[src/rtl/bist_ser_tx.sv]
// LSB-first parallel-load serializer with valid/ready/last.
// One frame per load; valid drops after the last bit is accepted.
module bist_ser_tx #(
  parameter int W = 80
) (
  input  logic         clk,
  input  logic         rst,
  input  logic         load_i,
  input  logic [W-1:0] data_i,
  input  logic         ready_i,
  output logic         data_o,
  output logic         valid_o,
  output logic         last_o,
  output logic         done_o
);

  localparam int CW = $clog2(W);

  logic [W-1:0]  sh_q, sh_d;
  logic [CW-1:0] cnt_q, cnt_d;
  logic          vld_q, vld_d;
  logic          hs, last;

  assign last = vld_q && (cnt_q == CW'(W-1));
  assign hs   = vld_q && ready_i;

  always_comb begin
    sh_d  = sh_q;
    cnt_d = cnt_q;
    vld_d = vld_q;
    if (load_i) begin
      sh_d  = data_i;
      cnt_d = '0;
      vld_d = 1'b1;
    end else if (hs) begin
      sh_d = sh_q >> 1;
      if (last) vld_d = 1'b0;
      else      cnt_d = cnt_q + 1'b1;
    end
  end

  always_ff @(posedge clk) begin
    if (rst) begin
      sh_q  <= '0;
      cnt_q <= '0;
      vld_q <= 1'b0;
    end else begin
      sh_q  <= sh_d;
      cnt_q <= cnt_d;
      vld_q <= vld_d;
    end
  end

  assign data_o  = sh_q[0];
  assign valid_o = vld_q;
  assign last_o  = last;
  assign done_o  = hs && last;

endmodule

[config.mk]
export PLATFORM = asap7
export DESIGN_NAME = bist_ser_tx
export DESIGN_NICKNAME = d
export VERILOG_FILES = /design/src/rtl/bist_ser_tx.sv
export SDC_FILE = /design/constraint.sdc
export NUM_CORES = 1
export LEC_CHECK = 0
export BUFFER_PORTS_ARGS = -buffer_cell BUFx2_ASAP7_75t_R
export CORE_ASPECT_RATIO = 1.5
export CORE_MARGIN = 1
export CORE_UTILIZATION = 25
export CORNER = WC
export DETAILED_ROUTE_END_ITERATION = 8
export MAX_ROUTING_LAYER = M5
export PLACE_DENSITY = 0.45
export SETUP_SLACK_MARGIN = 40.0
export SLEW_MARGIN = 20
export SYNTH_ARGS = -nofsm -noshare
export SYNTH_HDL_FRONTEND = slang
export SYNTH_SLANG_ARGS = --single-unit
[constraint.sdc]
# times in ps, capacitances in fF
create_clock -name clk -period 800 [get_ports clk]
set_input_delay 0 -clock clk [delete_from_list [all_inputs] [get_ports clk]]
set_output_delay 0 -clock clk [all_outputs]
set_load 0.5 [all_outputs]
==> reports/metrics.yaml, run 1 <==
logic_synthesis:
  yosysTopAreaCell: "DFFHQNx1"
  syn_avg_cell_area_um2: 0.139
  ys_types: 28
  ys_async_sr_fraction_pct: 0
  syn_nets: 584
  synth_top_cells_by_area: "DFFHQNx1, AOI211x1, OA21x2, AND2x2, AND3x1"
  syn_inst: 500
  syn_area_um2: 69.6
  synth_top_area_share_pct: 36.9
  synth_seq_cells: 88
  yosysSeqAreaShare_pct: 36.9
  yosys.cell_count.top_type: "DFFHQNx1"
  ys_top_cells_by_count: "DFFHQNx1, AND2x2, AND3x1, AOI211x1, OA21x2"
  synth_flop_cell: "DFFHQNx1"
  yosys_warnings: 1
pwr:
  combinationalPowerShare_pct: 22.8
  p_sw_w: 0.0000594
  vdd_drop_max_uv: 652
  swShare_pct: 25.9
  p_leak_nw: 1060
  seqPwrFrac_pct: 49.3
  p_per_area_nw_per_um2: 2510
  power_frac_clock_pct: 27.9
  intPower_w: 0.000169
timing:
  post-route-min-period_ps: 548
  drv_slew: 0
  finalHoldViolCount: 0
  relSlewSlack_pct: 28.8
  finClkSkew_ps: 6.32
  rsz0062_at_grt: "false"
  fmaxAchievable_mhz: 1820
  period_share_pct: 68.5
  worst-slew-pin-transition_ps: 228
  setup_viol: 0
  whs_ps: 3.72
  finalSetupTns_ps: 0
die:
  ios: 88
  core_area_um2: 274
  start_util_pct: 25.4
  die_h_um: 22.4
  fp.dieW_um: 15.6
  rows: 75
  die-area_um2: 351
min_path:
  hp-start: "load_i"
  min_path_type: "input port to register"
  holdPathEnd: "sh_q[31]"
  holdPathStages: 3
critical_path:
  rr_endpoint: "sh_q[20]"
  start_kind: "register"
  ff2ff_setup_slack_ps: 252
  reg2reg_depth: 5
  cpMaxStageDelayCell: "NAND2x2"
  slowest_delay_ps: 123
  cp_max_fo: 36
  endpoint_kind: "register"
  crit-reg2reg-launch: "valid_o"
  setup.worst_path.class: "register to register"
  arrival_ps: 641
  worstPathCellList: "INVx3, NAND2x2, BUFx3, AOI211x1, OA21x2"
  critPathRequiredTime_ps: 893
outcome:
  status: "complete, no violations"
drt:
  dr.pass1.iters: 2
  ant_nets: 0
  wire_per_inst_um: 1.69
  route.detailed.drc: 0
  vias: 5245
  wirelength_um: 1480
  drt_iter0_drc: 82
  vias_per_cell: 5.99
clocking:
  clock-root-buffer: "BUFx4"
  clk_latency_ps: 97
  cts_buffers: 9
  clock-sinks: 88
  cts_tree: "built"
  cts.path.max_buffers: 2
  clk_pin_slew_ps: 40
  h-tree-depth: 3
cells_and_area:
  diodes: 0
  drive_above_1_share_pct: 62.3
  fin_nets: 804
  num-fill-cells: 1393
  syn_to_final_growth_pct: 31.3
  design_area_um2: 91.4
  fin_util_pct: 33.3
  final_cells: 875
place:
  portBuffers: 87
  place_congestion: 0.537
  dp.cells: 693
  dpl-instance-area_um2: 77.3
  dp_hpwl_um: 946
global_route:
  grt_max_degree: 82
  overflow: 0
  first_global_vias: 5375
  track_usage_pct: 6.98
  grt_pass1_wl_um: 2470
run:
  max-cap-violations: 0
## cell families after synthesis
| logic type | after synthesis | share of synthesized area, % |
|---|---|---|
| AO/OA/AOI/OAI | 166 | 32.8 |
| XOR/XNOR | 1 | 0.230 |
| buffers and inverters | 62 | 6.68 |
| flip-flops | 88 | 36.9 |
| AND/OR/NAND/NOR | 183 | 23.5 |
## area by class of cell
| type | count | area [um2] | share of cell area, % |
|---|---|---|---|
| Clock inverter | 1 | 0.0729 | 0.0797 |
| Multi-Input combinational cell | 350 | 39.3 | 43.0 |
| Timing Repair Buffer | 263 | 19.9 | 21.8 |
| Inverter | 8 | 0.408 | 0.446 |
| Sequential cell | 88 | 25.7 | 28.1 |
| Tap cell | 150 | 4.37 | 4.78 |
| Clock buffer | 15 | 1.71 | 1.87 |
## how the worst max path moves through the flow
stage / startpoint / to / slack (ps)
finish: valid_o / sh_q[20] / 252
global route: valid_o / sh_q[13] / 234
CTS: valid_o / sh_q[20] / 256
detailed placement: valid_o / sh_q[20] / 262
global placement: valid_o / sh_q[11] / 267
floorplan: cnt_q[2] / cnt_q[6] / 439
## through the flow
stage / power, W / setup slack (ps)
2_1_floorplan: 0.000151 / 439
3_3_place_gp: 0.000158 / 267
3_5_place_dp: 0.000159 / 262
4_1_cts: 0.000230 / 256
5_1_grt: 0.000239 / 234
6_report: 0.000230 / 252
## power by group through the flow
stage               Clock [W]  Sequential (W)  Combinational, W
global placement            0        0.000117         0.0000412
CTS                 0.0000659        0.000113         0.0000513
detailed placement          0        0.000117         0.0000418
floorplan                   0        0.000117         0.0000338
finish              0.0000641        0.000113         0.0000523
global route        0.0000693        0.000114         0.0000557
## routing by layer
layer,vias to the layer above,part of all wire (%),routed length [um],GRT usage [%]
M7,-,0,0,-
M5,0,4.1,60,2.28
M2,2782,41,608,11.8
M4,60,5.1,75,1.36
M1,2226,-,-,-
M3,177,50,733,10.7
M6,0,0,0,-
## cell usage in the layout (no fill, tap or decap)
master	Yosys	routed
BUFx10	0	5
XOR2x2	1	1
BUFx4	0	9
OR3x1	2	2
NOR3x1	1	1
OR2x4	1	1
BUFx6f	3	3
AND4x1	1	1
AO21x1	2	2
NAND2x2	1	1
NAND2x1	2	2
INVx3	0	3
OR4x1	2	2
BUFx3	9	2
OR2x2	3	3
OR4x2	1	1
BUFx5	0	2
AOI211x1	80	80
AOI21x1	1	1
AND2x4	1	1
AND3x1	82	82
AND2x2	82	82
OA21x2	79	79
INVx1	7	6
AO22x1	1	1
OR5x1	1	1
OAI21x1	1	1
BUFx4f	0	2
BUFx2	42	255
DFFHQNx1	88	88
NOR2x1	3	3
OA211x2	2	2
## sequential cells by signal, indices dropped and copies added (netlist names)
| register | flops |
|---|---|
| cnt_q | 7 |
| sh_q | 80 |
| valid_o | 1 |
## critical path, delay by kind of cell (launching register included)
kind | cells | cell delay (ps)
compound gates | 2 | 106
buf+inv | 2 | 185
flops | 1 | 108
simple gates | 1 | 123
## repair_timing
item,CTS,global route
hold buffers,144,20
endpoints found under the hold margin,88,10
resized for setup,0,0
setup buffers,0,0
Power figures use the tool's default switching activity.
==> inputs of run 2 (changes only) <==
Settings changed: PLACE_DENSITY 0.45 to 0.46.
Clock period 800 ps to 480 ps, I/O delays scaled along.
==> reports/metrics.yaml, run 2 (synthesized netlist as in run 1, its figures left out) <==
drt:
  wire_per_inst_um: 1.69  # about the same
  dr.pass1.iters: 2  # unchanged
  wirelength_um: 1480  # unchanged
  drt_iter0_drc: 103  # was 82
  route.detailed.drc: 0  # unchanged
  ant_nets: 0  # unchanged
  vias: 5245  # unchanged
  vias_per_cell: 5.98  # was 5.99
die:
  ios: 88  # unchanged
  die-area_um2: 351  # unchanged
  rows: 75  # unchanged
  start_util_pct: 25.4  # unchanged
  die_h_um: 22.4  # unchanged
  fp.dieW_um: 15.6  # unchanged
  core_area_um2: 274  # unchanged
clocking:
  clk_latency_ps: 98  # was 97 ps
  clock-sinks: 88  # unchanged
  cts.path.max_buffers: 2  # unchanged
  h-tree-depth: 3  # unchanged
  clk_pin_slew_ps: 41  # was 40 ps
  cts_tree: "built"  # unchanged
  cts_buffers: 9  # unchanged
  clock-root-buffer: "BUFx4"  # unchanged
timing:
  relSlewSlack_pct: 31.6  # was 28.8%
  rsz0062_at_grt: "false"  # unchanged
  drv_slew: 0  # unchanged
  finClkSkew_ps: 6.33  # was 6.32 ps
  finalSetupTns_ps: 0  # unchanged
  finalHoldViolCount: 0  # unchanged
  worst-slew-pin-transition_ps: 219  # was 228 ps
  setup_viol: 0  # unchanged
  fmaxAchievable_mhz: 2450
  period_share_pct: 85.1
  post-route-min-period_ps: 408
min_path:
  hp-start: "load_i"  # unchanged
  min_path_type: "input port to register"  # unchanged
  holdPathStages: 3  # unchanged
critical_path:
  endpoint_kind: "output pin"  # was register
  cpMaxStageDelayCell: "DFFHQNx1"  # was NAND2x2
  worstSetupStartpoint: "valid_o"  # unchanged
  crit-reg2reg-launch: "cnt_q[1]"  # was valid_o
  arrival_ps: 408  # was 641 ps
  worstPathCellList: "INVx3, BUFx10, AND2x2, AND2x2, BUFx2"  # was INVx3, NAND2x2, BUFx3, AOI211x1, OA21x2
  critPathRequiredTime_ps: 480  # was 893 ps
  cpMostUsedCell: "AND2x2"
  start_kind: "register"  # unchanged
  setup.worst_path.class: "register to output pin"  # was register to register
  slowest_delay_ps: 99  # was 123 ps
  cp_max_fo: 81  # was 36
  reg2reg_depth: 4  # was 5
global_route:
  track_usage_pct: 7.14  # was 6.98%
  grt_pass1_wl_um: 2530  # was 2470 um
  grt_max_degree: 85  # was 82
  first_global_vias: 5664  # was 5,375
  grt-busiest-layer: "M2"  # unchanged
  m3_usage_pct: 11.5  # was 10.7%
  overflow: 0  # unchanged
  gr-usage-m4_pct: 1.41  # was 1.36%
  grt_use_m2_pct: 11.5  # was 11.8%
place:
  dpl-instance-area_um2: 77.6  # was 77.3 um2
  portBuffers: 87  # unchanged
  dp_hpwl_um: 931  # was 946 um
  place_congestion: 0.582  # was 0.537
cells_and_area:
  final_common_cell: "BUFx2"  # unchanged
  design_area_um2: 92.0  # was 91.4 um2
  fin_nets: 806  # was 804
  largest_reg_flops: 80  # unchanged
  diodes: 0  # unchanged
  drive_above_1_share_pct: 62.4  # was 62.3%
  top_register: "sh_q"  # unchanged
  num-fill-cells: 1337  # was 1,393
  syn_to_final_growth_pct: 32.1  # was 31.3%
  mostFrequentLayoutCells: "BUFx2, DFFHQNx1, AND2x2, AND3x1, AOI211x1"  # unchanged
  fin_util_pct: 33.5  # was 33.3%
pwr:
  total_power_w: 0.000401  # was 0.000230 W
  p_leak_nw: 1070  # was 1060 nW
  p_per_area_nw_per_um2: 4360  # was 2510 nW/um2
  vdd_drop_max_uv: 1720  # was 652 uV
run:
  max-cap-violations: 0  # unchanged
outcome:
  status: "complete, no violations"  # unchanged
==> run 2: changes by cell type in the layout (fill, tap and decap cells not counted), sizes merged <==
| cell | previous run | this run |
|---|---|---|
| BUF | 278 | 279 |
| INV | 9 | 10 |
==> run 2: through the flow <==
| step | setup WS (ps) | cells | hold WS [ps] |
|---|---|---|---|
| finish | 71.7 | 877 | 7.64 |
| global route | 45.9 | 877 | 1.78 |
| CTS | 49.0 | 856 | -41.3 |
| detailed placement | 84.4 | 695 | 30.9 |
| global placement | 94.6 | 695 | 29.8 |
| floorplan | 119 | 500 | -8.68 |
==> run 2: worst max-delay path, delay by kind of cell, from the launching register on <==
family,cells,cell delay (ps)
flops,1,99
buf+inv,3,120
simple gates,2,87
==> run 2: timing repair <==
item                       in CTS  in global routing
hold endpoints to repair       88                 11
setup buffers                   1                  0
gates cloned                    0                  0
pin swaps                       0                  0
hold buffers                  144                 21
setup endpoints to repair       1                  1
resized for setup               1                  1
==> run 2: final timing paths <==
| kind | endpoint | slack, ps |
|---|---|---|
| setup / recovery | done_o | 72 |
| hold / removal | sh_q[27] | 8 |
| hold reg to reg | cnt_q[3] | 86 |
| setup reg to reg | cnt_q[6] | 102 |
==> run 2: where the power goes <==
| group | switching [W] | internal (W) |
|---|---|---|
| Clock | 0.0000591 | 0.0000674 |
| Sequential | 0.00000638 | 0.000182 |
| Combinational | 0.0000356 | 0.0000499 |
==> run 2: layout make-up <==
type,count,area [um2],area share (%)
repair buffers,265,20.0,21.7
flip-flops and latches,88,25.7,27.9
multi-input cells,350,39.3,42.7
inverters,8,0.408,0.444
clock inverters,2,0.146,0.159
clock buffers,14,2.08,2.27
well taps,150,4.37,4.76
==> run 2: per-layer routing <==
layer	vias up	wire length, um
M7	-	0
M6	0	0
M5	0	60
M4	54	68
M3	153	750
M2	2808	599
M1	2230	-
==> inputs of run 3 (changes only) <==
Settings changed: CORE_UTILIZATION 25 to 52, PLACE_DENSITY 0.46 to 0.79.
==> reports/metrics.yaml, run 3 (synthesized netlist as in run 1, its figures left out) <==
pwr:
  p_per_area_nw_per_um2: 4070  # was 4360 nW/um2
  p_leak_nw: 1040  # was 1070 nW
  total_power_w: 0.000364  # was 0.000401 W
  vdd_drop_max_uv: 1910  # was 1720 uV
min_path:
  min_path_type: "input port to register"  # unchanged
  hp-start: "load_i"  # unchanged
  holdPathStages: 3  # unchanged
  holdPathEnd: "sh_q[14]"  # was sh_q[27]
clocking:
  clock-sinks: 88  # unchanged
  clk_latency_ps: 93  # was 98 ps
  clock-root-buffer: "BUFx4"  # unchanged
  h-tree-depth: 3  # unchanged
  cts_tree: "built"  # unchanged
  cts_buffers: 9  # unchanged
  cts.path.max_buffers: 2  # unchanged
  clk_pin_slew_ps: 38  # was 41 ps
critical_path:
  worst-path-buf-inv: 3  # unchanged
  worstPathCellList: "INVx3, BUFx8, AND2x2, AND2x2, BUFx2"  # was INVx3, BUFx10, AND2x2, AND2x2, BUFx2
  cpMaxStageDelayCell: "DFFHQNx1"  # unchanged
  endpoint_kind: "output pin"  # unchanged
  cp_max_fo: 81  # unchanged
  critPathTopFamily: "buffers and inverters"  # unchanged
  setup.worst_path.class: "register to output pin"  # unchanged
  slowest_delay_ps: 94  # was 99 ps
  rr_endpoint: "cnt_q[6]"  # unchanged
  critPathRequiredTime_ps: 480  # about the same
  ff2ff_setup_slack_ps: 104  # was 102 ps
  reg2reg_depth: 4  # unchanged
  start_kind: "register"  # unchanged
  arrival_ps: 401  # was 408 ps
  cpMostUsedCell: "AND2x2"  # unchanged
  crit-reg2reg-launch: "cnt_q[2]"  # was cnt_q[1]
drt:
  wire_per_inst_um: 1.57  # was 1.69 um
  dr.pass1.iters: 4  # was 2
  drt_iter0_drc: 107  # was 103
  vias: 5269  # was 5,245
  ant_nets: 0  # unchanged
  wirelength_um: 1300  # was 1480 um
  vias_per_cell: 6.37  # was 5.98
  route.detailed.drc: 0  # unchanged
timing:
  fmaxAchievable_mhz: 2490  # was 2450 MHz
  finClkSkew_ps: 6.43  # was 6.33 ps
  finalSetupTns_ps: 0  # unchanged
  period_share_pct: 83.6  # was 85.1%
  rsz0062_at_grt: "false"  # unchanged
  finalHoldViolCount: 0  # unchanged
  drv_slew: 0  # unchanged
  post-route-min-period_ps: 401  # was 408 ps
  relSlewSlack_pct: 27.2  # was 31.6%
  worst-slew-pin-transition_ps: 233  # was 219 ps
  setup_viol: 0  # unchanged
  whs_ps: 12.6  # was 7.64 ps
cells_and_area:
  diodes: 0  # unchanged
  fin_nets: 802  # was 806
  syn_to_final_growth_pct: 28.4  # was 32.1%
  mostFrequentLayoutCells: "BUFx2, DFFHQNx1, AND2x2, AND3x1, AOI211x1"  # unchanged
  fin_util_pct: 67.8  # was 33.5%
  final_common_cell: "BUFx2"  # unchanged
  num-fill-cells: 657  # was 1,337
  top_register: "sh_q"  # unchanged
  largest_reg_flops: 80  # unchanged
  drive_above_1_share_pct: 62.2  # was 62.4%
place:
  place_congestion: 0.579  # was 0.582
  portBuffers: 87  # unchanged
  dp_hpwl_um: 781  # was 931 um
die:
  die_h_um: 16.2  # was 22.4 um
  core_area_um2: 132  # was 274 um2
  rows: 52  # was 75
  die-area_um2: 185  # was 351 um2
  fp.dieW_um: 11.4  # was 15.6 um
  start_util_pct: 52.8  # was 25.4%
  ios: 88  # unchanged
global_route:
  grt_max_degree: 92  # was 85
  grt_pass1_wl_um: 2210  # was 2530 um
  overflow: 0  # unchanged
  track_usage_pct: 11.4  # was 7.14%
  first_global_vias: 5246  # was 5,664
outcome:
  status: "complete, no violations"  # unchanged
run:
  max-cap-violations: 0  # unchanged
==> run 3: changes by cell type in the layout (fill, tap and decap cells not counted) <==
cell | before | now
BUFx3 | 2 | 4
BUFx4f | 1 | 0
INVx3 | 4 | 5
BUFx8 | 0 | 1
BUFx24 | 1 | 0
BUFx6f | 7 | 5
BUFx10 | 4 | 0
==> run 3: worst max path at each step <==
| stage | start | slack (ps) | depth (start not counted) | endpoint |
|---|---|---|---|---|
| final | valid_o | 79 | 5 | done_o |
| after global routing | valid_o | 56 | 5 | done_o |
| after CTS | valid_o | 44 | 5 | done_o |
| after detailed placement | valid_o | 74 | 5 | cnt_q[4] |
| after global placement | valid_o | 80 | 5 | cnt_q[4] |
| after floorplan | cnt_q[2] | 119 | 4 | cnt_q[6] |
==> run 3: layout make-up <==
class | count | area [um2] | area share [%]
Clock buffer | 13 | 1.21 | 1.35
Clock inverter | 3 | 0.219 | 0.245
Inverter | 8 | 0.408 | 0.457
Multi-Input combinational cell | 350 | 39.3 | 44.0
Sequential cell | 88 | 25.7 | 28.7
Tap cell | 104 | 3.03 | 3.39
Timing Repair Buffer | 261 | 19.6 | 21.9
==> run 3: timing repair <==
| item | CTS | global route |
|---|---|---|
| setup endpoints to repair | 1 | 1 |
| resized for setup | 1 | 1 |
| hold buffers | 134 | 30 |
| setup buffers | 0 | 1 |
| hold endpoints to repair | 86 | 15 |
==> run 3: layer usage <==
layer	part of all wire [%]	GRT usage (%)	wire (um)	vias to the layer above
M5	4.3	3.36	56	0
M2	37	17.8	477	2800
M1	-	-	-	2222
M6	0	-	0	0
M7	0	-	0	-
M4	5.5	1.64	72	56
M3	53	19.4	693	191
==> run 3: power by group <==
part           leakage [nW]   total, W  internal (W)  switching (W)
Clock                  21.8  0.0000905     0.0000348      0.0000557
Sequential              243   0.000189      0.000182     0.00000648
Combinational           777  0.0000852     0.0000494      0.0000350
Total                  1040   0.000364      0.000266      0.0000971
==> run 3: per-stage QoR <==
step | area (um2) | worst slack (ps) | cells
floorplan | 69.6 | 119 | 500
global placement | 75.9 | 79.9 | 646
detailed placement | 75.9 | 73.9 | 646
CTS | 87.1 | 44.3 | 796
global route | 89.4 | 56.4 | 827
finish | 89.4 | 78.8 | 827
==> run 3: worst register-to-register path: cells and delay by family, from the launching register on <==
family           cells  stage delay [ps]
AND/OR/NAND/NOR      3              197
flip-flops           1              102
XOR/XNOR             1               58
